==> src/rtl/spike_arb_pkg.sv <==
// Shared types and constants for the spike handshake arbiter.
package spike_arb_pkg;

    typedef enum logic [1:0] {
        IDLE    = 2'd0,
        REQ     = 2'd1,
        ACK_UP  = 2'd2,
        RELEASE = 2'd3
    } arb_state_t;

    localparam int unsigned DEFAULT_SYNC_STAGES = 2;

    // Width of a requester index; clamped to 1 so a single requester still has a port.
    function automatic int unsigned id_width(input int unsigned n);
        return (n > 1) ? $clog2(n) : 1;
    endfunction

endpackage

==> src/rtl/sync_ff.sv <==
// Single-bit multi-flop synchronizer with asynchronous active-high reset to 0.
module sync_ff
    import spike_arb_pkg::*;
#(
    parameter int unsigned STAGES = DEFAULT_SYNC_STAGES
) (
    input  logic clk,
    input  logic rst,
    input  logic d_i,
    output logic q_o
);

    logic [STAGES-1:0] sync_q;

    always_ff @(posedge clk or posedge rst) begin
        if (rst) begin
            sync_q <= '0;
        end else begin
            sync_q <= {sync_q[STAGES-2:0], d_i};
        end
    end

    assign q_o = sync_q[STAGES-1];

endmodule

==> src/rtl/spike_handshake_arbiter.sv <==
// Round-robin arbiter sharing one downstream 4-phase spike channel among N_REQ async requesters.
// Optional downstream-ack timeout with sticky err_o is enabled by defining ARB_TIMEOUT_EN.
module spike_handshake_arbiter
    import spike_arb_pkg::*;
#(
    parameter int unsigned N_REQ          = 4,
    parameter int unsigned SYNC_STAGES    = DEFAULT_SYNC_STAGES,
    parameter int unsigned TIMEOUT_CYCLES = 255
) (
    input  logic                          clk,
    input  logic                          rst,
    input  logic [N_REQ-1:0]              req_i,
    output logic [N_REQ-1:0]              ack_o,
    output logic                          out_req_o,
    input  logic                          out_ack_i,
    output logic [id_width(N_REQ)-1:0]    out_id_o,
    output logic                          busy_o,
    output logic                          err_o
);

    localparam int unsigned ID_W = id_width(N_REQ);

    if (N_REQ < 2 || N_REQ > 16 || SYNC_STAGES < 2 || TIMEOUT_CYCLES < 1) begin : g_param_check
        $error("spike_handshake_arbiter: parameter out of range");
    end

    logic [N_REQ-1:0] sreq;
    logic             sack;

    for (genvar g = 0; g < N_REQ; g++) begin : g_req_sync
        sync_ff #(.STAGES(SYNC_STAGES)) u_sync_req (
            .clk (clk),
            .rst (rst),
            .d_i (req_i[g]),
            .q_o (sreq[g])
        );
    end

    sync_ff #(.STAGES(SYNC_STAGES)) u_sync_ack (
        .clk (clk),
        .rst (rst),
        .d_i (out_ack_i),
        .q_o (sack)
    );

    arb_state_t       state_q, state_d;
    logic [ID_W-1:0]  id_q, id_d;
    logic [ID_W-1:0]  ptr_q, ptr_d;
    logic [N_REQ-1:0] ack_q, ack_d;
    logic             out_req_q, out_req_d;
    logic             busy_q, busy_d;

    logic             timeout_hit;
    logic             supp_active;

    // Round-robin search: first synchronized request at or above ptr, wrapping.
    logic [ID_W-1:0]  sel;
    logic             any_req;
    int unsigned      j;

    always_comb begin
        sel     = ptr_q;
        any_req = 1'b0;
        j       = 0;
        for (int unsigned i = 0; i < N_REQ; i++) begin
            j = 32'(ptr_q) + i;
            if (j >= N_REQ) begin
                j = j - N_REQ;
            end
            if (!any_req && sreq[ID_W'(j)]) begin
                any_req = 1'b1;
                sel     = ID_W'(j);
            end
        end
    end

`ifdef ARB_TIMEOUT_EN
    localparam int unsigned CNT_W = $clog2(TIMEOUT_CYCLES + 1);

    logic [CNT_W-1:0] cnt_q, cnt_d;
    logic             err_q;
    logic             supp_q;

    // Counter restarts on every entry to REQ; timeout fires on the TIMEOUT_CYCLES-th REQ cycle.
    always_comb begin
        cnt_d = '0;
        if (state_q == REQ) begin
            cnt_d = cnt_q + CNT_W'(1);
        end
    end

    assign timeout_hit = (state_q == REQ) && !sack && (cnt_q == CNT_W'(TIMEOUT_CYCLES - 1));
    assign supp_active = supp_q;

    always_ff @(posedge clk or posedge rst) begin
        if (rst) begin
            cnt_q  <= '0;
            err_q  <= 1'b0;
            supp_q <= 1'b0;
        end else begin
            cnt_q <= cnt_d;
            if (timeout_hit) begin
                err_q  <= 1'b1;
                supp_q <= 1'b1;
            end else if (state_q == RELEASE) begin
                supp_q <= 1'b0;
            end
        end
    end

    assign err_o = err_q;
`else
    assign timeout_hit = 1'b0;
    assign supp_active = 1'b0;
    assign err_o       = 1'b0;
`endif

    always_ff @(posedge clk or posedge rst) begin
        if (rst) begin
            state_q   <= IDLE;
            id_q      <= '0;
            ptr_q     <= '0;
            ack_q     <= '0;
            out_req_q <= 1'b0;
            busy_q    <= 1'b0;
        end else begin
            state_q   <= state_d;
            id_q      <= id_d;
            ptr_q     <= ptr_d;
            ack_q     <= ack_d;
            out_req_q <= out_req_d;
            busy_q    <= busy_d;
        end
    end

    always_comb begin
        state_d   = state_q;
        id_d      = id_q;
        ptr_d     = ptr_q;
        ack_d     = ack_q;
        out_req_d = out_req_q;

        unique case (state_q)
            IDLE: begin
                if (any_req) begin
                    id_d      = sel;
                    out_req_d = 1'b1;
                    state_d   = REQ;
                end
            end
            REQ: begin
                if (sack) begin
                    out_req_d   = 1'b0;
                    ack_d[id_q] = 1'b1;
                    state_d     = ACK_UP;
                end else if (timeout_hit) begin
                    out_req_d = 1'b0;
                    state_d   = ACK_UP;
                end
            end
            // After a timeout only the downstream side must return to zero.
            ACK_UP: begin
                if (!sack && (supp_active || !sreq[id_q])) begin
                    ack_d[id_q] = 1'b0;
                    state_d     = RELEASE;
                end
            end
            RELEASE: begin
                ptr_d   = (id_q == ID_W'(N_REQ - 1)) ? '0 : id_q + ID_W'(1);
                state_d = IDLE;
            end
            default: begin
                state_d = IDLE;
            end
        endcase

        busy_d = (state_d != IDLE);
    end

    assign ack_o     = ack_q;
    assign out_req_o = out_req_q;
    assign out_id_o  = id_q;
    assign busy_o    = busy_q;

endmodule

==> config.mk <==
export PLATFORM = ihp-sg13g2
export DESIGN_NAME = spike_handshake_arbiter
export DESIGN_NICKNAME = d
export VERILOG_FILES = /design/src/rtl/spike_arb_pkg.sv /design/src/rtl/sync_ff.sv /design/src/rtl/spike_handshake_arbiter.sv
export SDC_FILE = /design/constraint.sdc
export NUM_CORES = 1
export LEC_CHECK = 0
export BUFFER_PORTS_ARGS = -buffer_cell sg13g2_buf_1
export CORE_ASPECT_RATIO = 1.25
export CORE_MARGIN = 35
export CORE_UTILIZATION = 30
export CTS_BUF_LIST = sg13g2_buf_8
export DETAILED_ROUTE_END_ITERATION = 10
export PLACE_DENSITY = 0.46
export SLEW_MARGIN = 5
export SYNTH_ARGS = -nofsm -noshare
export SYNTH_HDL_FRONTEND = slang
export SYNTH_SLANG_ARGS = --single-unit
==> constraint.sdc <==
create_clock -name clk -period 1 [get_ports clk]
set_input_delay 0.3 -clock clk [delete_from_list [all_inputs] [get_ports clk]]
set_output_delay 0.3 -clock clk [all_outputs]
set_load 0.05 [all_outputs]
==> results of run 1 <==
[state kept, by name, summed over array words and instances (netlist names)]
register and count:
g_req_sync.u_sync_req.sync_q 8, state_q 2, out_id_o 2, busy_o 1
u_sync_ack.sync_q 2, ack_o 4, out_req_o 1, ptr_q 2
[path summary, 6_finish.rpt]
path                                                    startpoint                                  to  slack, ps  cells past startpoint
worst min register to register  g_req_sync[1].u_sync_req.sync_q[0]  g_req_sync[1].u_sync_req.sync_q[1]        190                      0
worst max-delay path                                   out_id_o[1]                         out_id_o[1]         60                      1
worst max register to register  g_req_sync[2].u_sync_req.sync_q[1]                         out_id_o[0]        160                      4
min in group asynchronous                                      rst                u_sync_ack.sync_q[0]        430                      2
max in group asynchronous                                      rst  g_req_sync[3].u_sync_req.sync_q[0]        400                      3
worst min-delay path            g_req_sync[1].u_sync_req.sync_q[0]  g_req_sync[1].u_sync_req.sync_q[1]        190                      0
[report_power, final]
group          switching (mW)  internal [mW]
Clock                   0.216          0.374
Sequential              0.159           1.46
Combinational           0.462          0.306
Total                   0.837           2.14
[layout make-up]
class,count,area share (%)
Timing Repair Buffer,20,7.95
Inverter,6,1.61
Tie cell,1,0.357
Clock buffer,5,5.81
Sequential cell,22,53.1
Clock inverter,2,0.536
Multi-Input combinational cell,61,30.7
[per-layer routing]
layer / vias to the layer above / global-route usage, %
Metal3: 19 / 3.15
Metal5: - / 0
Metal4: 0 / 0
Metal1: 389 / -
Metal2: 323 / 5.28
[cell usage in the layout (no fill, tap or decap), drive strengths merged, types with 3 or more instances in the layout]
cell | synthesis | routed
a21oi | 11 | 11
o21ai | 8 | 8
dfrbpq | 22 | 22
nand3b | 3 | 3
nand2 | 5 | 5
nor2 | 10 | 10
buf | 3 | 25
inv | 6 | 8
nor2b | 5 | 5
nand2b | 3 | 3
nand3 | 4 | 4
[metrics by stage]
step | utilization [%] | power (mW)
2_1_floorplan | - | 2.25
3_3_place_gp | 33.3 | 2.41
6_report | 35.6 | 2.98
5_1_grt | 35.6 | 3.13
4_1_cts | 35.5 | 3.01
3_5_place_dp | 33.3 | 2.41
[logic make-up after synthesis]
| group | Yosys count | share of synthesized area, % |
|---|---|---|
| AND/OR/NAND/NOR | 35 | 18.1 |
| AO/OA/AOI/OAI | 23 | 12.6 |
| flip-flops | 22 | 60.4 |
| multiplexers | 3 | 4.17 |
| buffers and inverters | 9 | 4.37 |
| other | 1 | 0.407 |
==> flow_metrics.tcl, run 1 <==
set metrics [dict create \
    clock_latency_ps 140 \
    ys_seq_area_share_pct 60.4 \
    mappedNetlistNets 100 \
    clkTransAtPathRegs_ps 30 \
    clock-root-buffer "buf_8" \
    syn_avg_cell_area_um2 19.2 \
    worstPathArrival_ps 640 \
    required_ps 700 \
    cts_tree "built" \
    antenna_found_initial 0 \
    yosysTopAreaCell "dfrbpq_1" \
    yosysMostFrequentCell "dfrbpq_1" \
    regArea_um2 1080 \
    dp_slack_ps 160 \
    wl_per_cell_um 26.3 \
    wl_metal3_mm 1.35 \
    htree_levels 2 \
    grt_pass1_wl_mm 4.67 \
    gr-total-overflow 0 \
    instances_no_fill 117 \
    power_density_nw_per_um2 1470 \
    first_iter_violations 49 \
    dp_hpwl_mm 2.44 \
    nNetsFinal 124 \
    core_um2 5710 \
    initial_utilization_pct 31.3 \
    timing.final.ws_setup_ps 55.2 \
    yosysUniqueCellTypes 26 \
    ys_warn_count 1 \
    tightest_slew_ps 230 \
    worst-path-buf-inv 1 \
    synth-seq-cells 22 \
    holdBufCountCts 0 \
    dieWidth_um 139 \
    syn_to_final_growth_pct 13.7 \
    worstPathCellList "buf_1" \
    grt_max_degree 9 \
    gp_congestion 0.479 \
    crit_family "flip-flops" \
    postCtsSetupBuffers 0 \
    status "finished, final reports clean" \
    vias 731 \
    synth-main-ff-cell "dfrbpq_1" \
    layout-drive-gt1-share_pct 10.3 \
    multi_input_area_um2 622 \
    io_buffers 14 \
    cts_resized 0 \
    min_period_ps 945 \
    metal2Wirelength_mm 1.60 \
    end_kind "output pin" \
    detailed_place.area_um2 1900 \
    post-route-drc-count 0 \
    path_class "register to output pin" \
    cts_made_buffers 5 \
    final_area_um2 2030 \
    synth_cells 93 \
    start_kind "register" \
    clock-sinks 22 \
    tns_ps 0 \
    fmax_ghz 1.06 \
    wl_mm 3.07 \
    highest_layer "Metal4" \
    grtUsageTotal_pct 2.05 \
    fin_skew_ps 1.43 \
    rows 22 \
    synth_common_cells "22 x dfrbpq_1, 11 x a21oi_1, 9 x nor2_1" \
    tap_cells 0 \
    fp.dieH_um 156 \
    max_slew_margin_pct 90.8 \
    maxCapViolations 0 \
    route.metal4.wl_um 121 \
    clk_path_buf_depth 2 \
    io_pins 16 \
    antenna_cells 0 \
    drt_first_pass_iters 4 \
    synth_top_area_share_pct 60.4 \
    drv_slew 0 \
    synth.area.top_cells "dfrbpq_1 60%, a21oi_1 5.6%, o21ai_1 4.1%, nor2_1 3.7%, mux4_1 2.1%" \
    synth_area_um2 1790 \
    crit_fanout 8 \
    hold_viol 0 \
    fin_crit_sh_pct 94.5 \
    drv_fanout 0 \
    final_antenna_net_count 0 \
    fillCellCount 376 \
    die-area_um2 21700 \
    rsz0062_at_grt "false" \
    placed_cells 110 \
    holdWs_ps 191 \
    slowest_delay_ps 250 \
    p_leak_nw 237 \
    cpMaxStageDelayCell "dfrbpq_1" \
    peakVddDrop_v 0.00728 \
    setup_violations 0 \
    avgViaCountPerCell 6.25 \
    hold_path.class "register to register" \
    grt_pass1_vias 698 \
]
(Power assumes the default switching activity.)
==> run 2, diff against run 1 <==
--- a/config.mk
+++ b/config.mk
@@ -6,12 +6,11 @@
 export NUM_CORES = 1
 export LEC_CHECK = 0
 export BUFFER_PORTS_ARGS = -buffer_cell sg13g2_buf_1
-export CORE_ASPECT_RATIO = 1.25
 export CORE_MARGIN = 35
-export CORE_UTILIZATION = 30
+export CORE_UTILIZATION = 40
 export CTS_BUF_LIST = sg13g2_buf_8
 export DETAILED_ROUTE_END_ITERATION = 10
-export PLACE_DENSITY = 0.46
+export PLACE_DENSITY = 0.59
 export SLEW_MARGIN = 5
 export SYNTH_ARGS = -nofsm -noshare
 export SYNTH_HDL_FRONTEND = slang
==> run 2 against run 1 <==
  * Cell count is the same
  * Clock skew shrank 0.57 ps
  * Sequential share of layout area down 0.42 points
  * Combinational power up 2%
==> flow_metrics.tcl, run 2 (synthesis results as in run 1) <==
set metrics [dict create \
    holdBufCountCts 0 \
    peakVddDrop_v 0.00941 \
    maxCapViolations 0 \
    power_density_nw_per_um2 1460 \
    postCtsSetupBuffers 0 \
    fmax_ghz 1.06 \
    intPower_mw 2.14 \
    wl_per_cell_um 25.6 \
    fillCellCount 224 \
    largest_register "g_req_sync.u_sync_req.sync_q" \
    htree_levels 2 \
    status "finished, final reports clean" \
    worst-path-buf-inv 1 \
    hold_path.class "register to register" \
    tightest_slew_ps 229 \
    cts_made_buffers 5 \
    layout-drive-gt1-share_pct 9.40 \
    core_um2 4040 \
    tns_ps 0 \
    dieWidth_um 137 \
    pwr-share-clk_pct 19.9 \
    timing.final.ws_setup_ps 60.4 \
    path_class "register to output pin" \
    p_leak_nw 137 \
    gp_congestion 0.489 \
    rrSetupSlack_ps 160 \
    p_comb_share_pct 26.3 \
    gr-total-overflow 0 \
    io_buffers 14 \
    wl_mm 2.99 \
    final_common_cell "dfrbpq_1" \
    cpMaxStageDelayCell "dfrbpq_1" \
    largest_reg_flops 8 \
    grt_pass1_vias 736 \
    tap_cells 0 \
    antenna_cells 0 \
    drt_first_pass_iters 4 \
    seq_power_share_pct 53.8 \
    clock-root-buffer "buf_8" \
    cts_tree "built" \
    slowest_delay_ps 250 \
    fin_skew_ps 0.864 \
    fp.dieH_um 137 \
    clock_latency_ps 140 \
    clock-sinks 22 \
    dp_hpwl_mm 2.32 \
    worstPathArrival_ps 640 \
    grt_pass1_wl_mm 4.73 \
    rows 16 \
    grtUsageTotal_pct 2.29 \
    die-area_um2 18700 \
    min_period_ps 940 \
    grt_max_degree 9 \
    initial_utilization_pct 44.2 \
    max_slew_margin_pct 90.9 \
    dp_slack_ps 177 \
    antenna_found_initial 0 \
    io_pins 16 \
    setup_violations 0 \
    drv_slew 0 \
    end_kind "output pin" \
    crit_fanout 6 \
    p_switching_uw 853 \
    vias 702 \
    avgViaCountPerCell 6.00 \
    first_iter_violations 38 \
    clkTransAtPathRegs_ps 30 \
    hold_viol 0 \
    cts_resized 0 \
    final_antenna_net_count 0 \
    fin_crit_sh_pct 94.0 \
    layout_common_cells "22 x dfrbpq_1, 18 x buf_1, 11 x a21oi_1" \
    required_ps 700 \
    netSwitchingFraction_pct 28.5 \
    rsz0062_at_grt "false" \
    worstPathCellList "buf_1" \
    nNetsFinal 124 \
    start_kind "register" \
    drv_fanout 0 \
    syn_to_final_growth_pct 14.6 \
    post-route-drc-count 0 \
    crit_family "flip-flops" \
    clk_path_buf_depth 2 \
]
## run 2: final timing paths
check                      cells past startpoint                                 end                               start
max                                            1                         out_id_o[0]                         out_id_o[0]
min                                            0  g_req_sync[1].u_sync_req.sync_q[1]  g_req_sync[1].u_sync_req.sync_q[0]
max reg2reg                                    4                         out_id_o[0]  g_req_sync[0].u_sync_req.sync_q[1]
min reg2reg                                    0  g_req_sync[1].u_sync_req.sync_q[1]  g_req_sync[1].u_sync_req.sync_q[0]
max in group asynchronous                      3                              busy_o                                 rst
min in group asynchronous                      2                u_sync_ack.sync_q[0]                                 rst
## run 2: per-layer routing
metal | vias up | part of all wire [%] | routed length [µm] | global-route usage, %
Metal4 | 0 | 0.84 | 25 | 0
Metal1 | 389 | - | - | -
Metal2 | 308 | 49 | 1470 | 5.18
Metal3 | 5 | 50 | 1490 | 4.07
Metal5 | - | 0 | 0 | 0
## run 2: cell type report
type                    instances  area, µm²  share of cell area, %
tie cells                       1       7.26                  0.355
multi-input cells              61        622                   30.4
repair buffers                 20        178                   8.69
clock inverters                 2       10.9                  0.532
inverters                       6       32.7                   1.60
flip-flops and latches         22       1080                   52.7
clock buffers                   5        118                   5.76
## run 2: power by group through the flow
stage	Sequential (mW)	Combinational, mW	Clock, mW
final	1.61	0.786	0.597
after floorplan	1.76	0.493	0
after global routing	1.64	0.858	0.646
after CTS	1.61	0.801	0.607
after detailed placement	1.62	0.795	0
after global placement	1.61	0.799	0
## run 2: stage by stage
step	area (µm²)	util [%]	total power [mW]	hold slack (ps)	std cells
finish	2050	50.7	2.99	191	117
global route	2050	50.7	3.14	198	117
global placement	1920	47.5	2.41	184	110
detailed placement	1920	47.5	2.42	184	110
CTS	2050	50.7	3.02	192	117
floorplan	1790	-	2.25	184	93
==> run 3, diff against run 2 <==
--- a/config.mk
+++ b/config.mk
@@ -10,8 +10,10 @@
 export CORE_UTILIZATION = 40
 export CTS_BUF_LIST = sg13g2_buf_8
 export DETAILED_ROUTE_END_ITERATION = 10
+export GPL_TIMING_DRIVEN = 1
 export PLACE_DENSITY = 0.59
 export SLEW_MARGIN = 5
 export SYNTH_ARGS = -nofsm -noshare
 export SYNTH_HDL_FRONTEND = slang
 export SYNTH_SLANG_ARGS = --single-unit
+export TNS_END_PERCENT = 100
==> constraint.sdc (replaced) <==
create_clock -name clk -period 1 [get_ports clk]
set_input_delay 0.2 -clock clk [delete_from_list [all_inputs] [get_ports clk]]
set_output_delay 0.2 -clock clk [all_outputs]
set_load 0.05 [all_outputs]
==> run 3 against run 2 <==
  * Cell count fell by 0.85%
  * Non-clock buffer count fell by 1
  * Register-to-register slack barely moved
  * Clock skew rose by 0.70 ps
  * Count of clock-buffer cells in the layout did not move
  * Largest power group unchanged
  * Sequential cell count did not move
  * Critical endpoint unchanged
==> flow_metrics.tcl, run 3 (synthesis results as in run 1) <==
set metrics [dict create \
    required_ps 800 \
    start_kind "register" \
    layout-drive-gt1-share_pct 10.3 \
    die-area_um2 18700 \
    clock-root-buffer "buf_8" \
    io_buffers 14 \
    seq_power_share_pct 54.5 \
    wl_metal3_mm 1.40 \
    worstPathCellList "buf_1, buf_2" \
    critPathLaunch "out_id_o[0]" \
    tap_cells 0 \
    grt_pass1_vias 750 \
    drv_slew 0 \
    cts_resized 0 \
    drt_first_pass_iters 4 \
    peakVddDrop_v 0.0121 \
    wl_per_cell_um 25.2 \
    post-route-drc-count 0 \
    maxCapViolations 0 \
    antenna_found_initial 0 \
    core_um2 4040 \
    min_path_cells 1 \
    rsz0062_at_grt "false" \
    gr-total-overflow 0 \
    clk_path_buf_depth 2 \
    final_common_cell "dfrbpq_1" \
    route.metal4.wl_um 51 \
    p_leak_nw 137 \
    grt_max_degree 9 \
    holdBufCountCts 0 \
    wl_mm 2.92 \
    fin_crit_sh_pct 90.7 \
    vias 687 \
    crit_fanout 6 \
    path_class "register to output pin" \
    status "finished, final reports clean" \
    rrSetupSlack_ps 150 \
    end_kind "output pin" \
    first_iter_violations 30 \
    clkTransAtPathRegs_ps 30 \
    avgViaCountPerCell 5.92 \
    final_antenna_net_count 0 \
    htree_levels 2 \
    pwr-share-clk_pct 20.0 \
    dieWidth_um 137 \
    worstPathArrival_ps 710 \
    cts_made_buffers 5 \
    grtUsageTotal_pct 2.21 \
    clock-sinks 22 \
    setup_violations 0 \
    antenna_cells 0 \
    syn_to_final_growth_pct 12.7 \
    metal2Wirelength_mm 1.47 \
    max_slew_margin_pct 90.9 \
    fillCellCount 228 \
    layout_common_cells "22 x dfrbpq_1, 16 x buf_1, 11 x a21oi_1" \
    regArea_um2 1080 \
    fin_skew_ps 1.56 \
    largest_register "g_req_sync.u_sync_req.sync_q" \
    slowest_delay_ps 250 \
    rows 16 \
    dp_hpwl_mm 2.30 \
    nNetsFinal 123 \
    clock_latency_ps 140 \
    io_pins 16 \
    largest_reg_flops 8 \
    multi_input_area_um2 622 \
    initial_utilization_pct 44.2 \
    hold_viol 0 \
    dp_slack_ps 162 \
    tns_ps 0 \
    hold_path.class "primary input to register" \
    min-delay-start "out_ack_i" \
    grt_pass1_wl_mm 4.59 \
    p_switching_uw 844 \
    intPower_mw 2.14 \
    gp_congestion 0.492 \
    cts_tree "built" \
    postCtsSetupBuffers 0 \
    netSwitchingFraction_pct 28.3 \
    fmax_ghz 1.10 \
    p_comb_share_pct 25.6 \
    cpMaxStageDelayCell "dfrbpq_1" \
    power_density_nw_per_um2 1480 \
    drv_fanout 0 \
    tightest_slew_ps 229 \
    regToRegStartpoint "g_req_sync[2].u_sync_req.sync_q[1]" \
    timing.final.ws_setup_ps 92.8 \
    min_period_ps 907 \
    fp.dieH_um 137 \
    reg2reg_depth 4 \
]
==> run 3: stage by stage <==
step | cell area, µm² | utilization [%] | cells | hold slack, ps | power (mW)
after floorplan | 1790 | - | 93 | 184 | 2.25
after global placement | 1880 | 46.6 | 109 | 184 | 2.39
after detailed placement | 1880 | 46.6 | 109 | 184 | 2.40
after CTS | 2010 | 49.8 | 116 | 131 | 3.01
after global routing | 2010 | 49.9 | 116 | 135 | 3.12
final | 2010 | 49.9 | 116 | 138 | 2.98
==> run 3: worst max-delay path, delay by kind of cell (launching register included) <==
kind | cells | cell delay, ps
buf+inv | 2 | 320
flops | 1 | 250
==> run 3: path summary, 6_finish.rpt <==
kind / end
max: out_id_o[0]
min: u_sync_ack.sync_q[0]
max reg2reg: out_id_o[0]
min reg2reg: g_req_sync[1].u_sync_req.sync_q[1]
max in group asynchronous: ptr_q[0]
min in group asynchronous: u_sync_ack.sync_q[0]
==> run 3: power groups by stage <==
stage,Clock (mW),Combinational (mW),Sequential (mW)
after floorplan,0,0.493,1.76
after global placement,0,0.768,1.63
after detailed placement,0,0.767,1.63
after CTS,0.607,0.773,1.62
after global routing,0.633,0.838,1.65
final,0.595,0.762,1.62
==> run 3: cell type report <==
| cell class | instances | share of cell area (%) |
|---|---|---|
| clock buffers | 5 | 5.86 |
| flip-flops and latches | 22 | 53.6 |
| tie cells | 1 | 0.361 |
| clock inverters | 2 | 0.541 |
| repair buffers | 19 | 7.12 |
| inverters | 6 | 1.62 |
| multi-input cells | 61 | 30.9 |
==> run 3: metal layers <==
layer   GRT usage [%]  share of wire (%)
Metal2           4.76                 50
Metal3           4.14                 48
Metal4              0                1.7
Metal5              0                  0
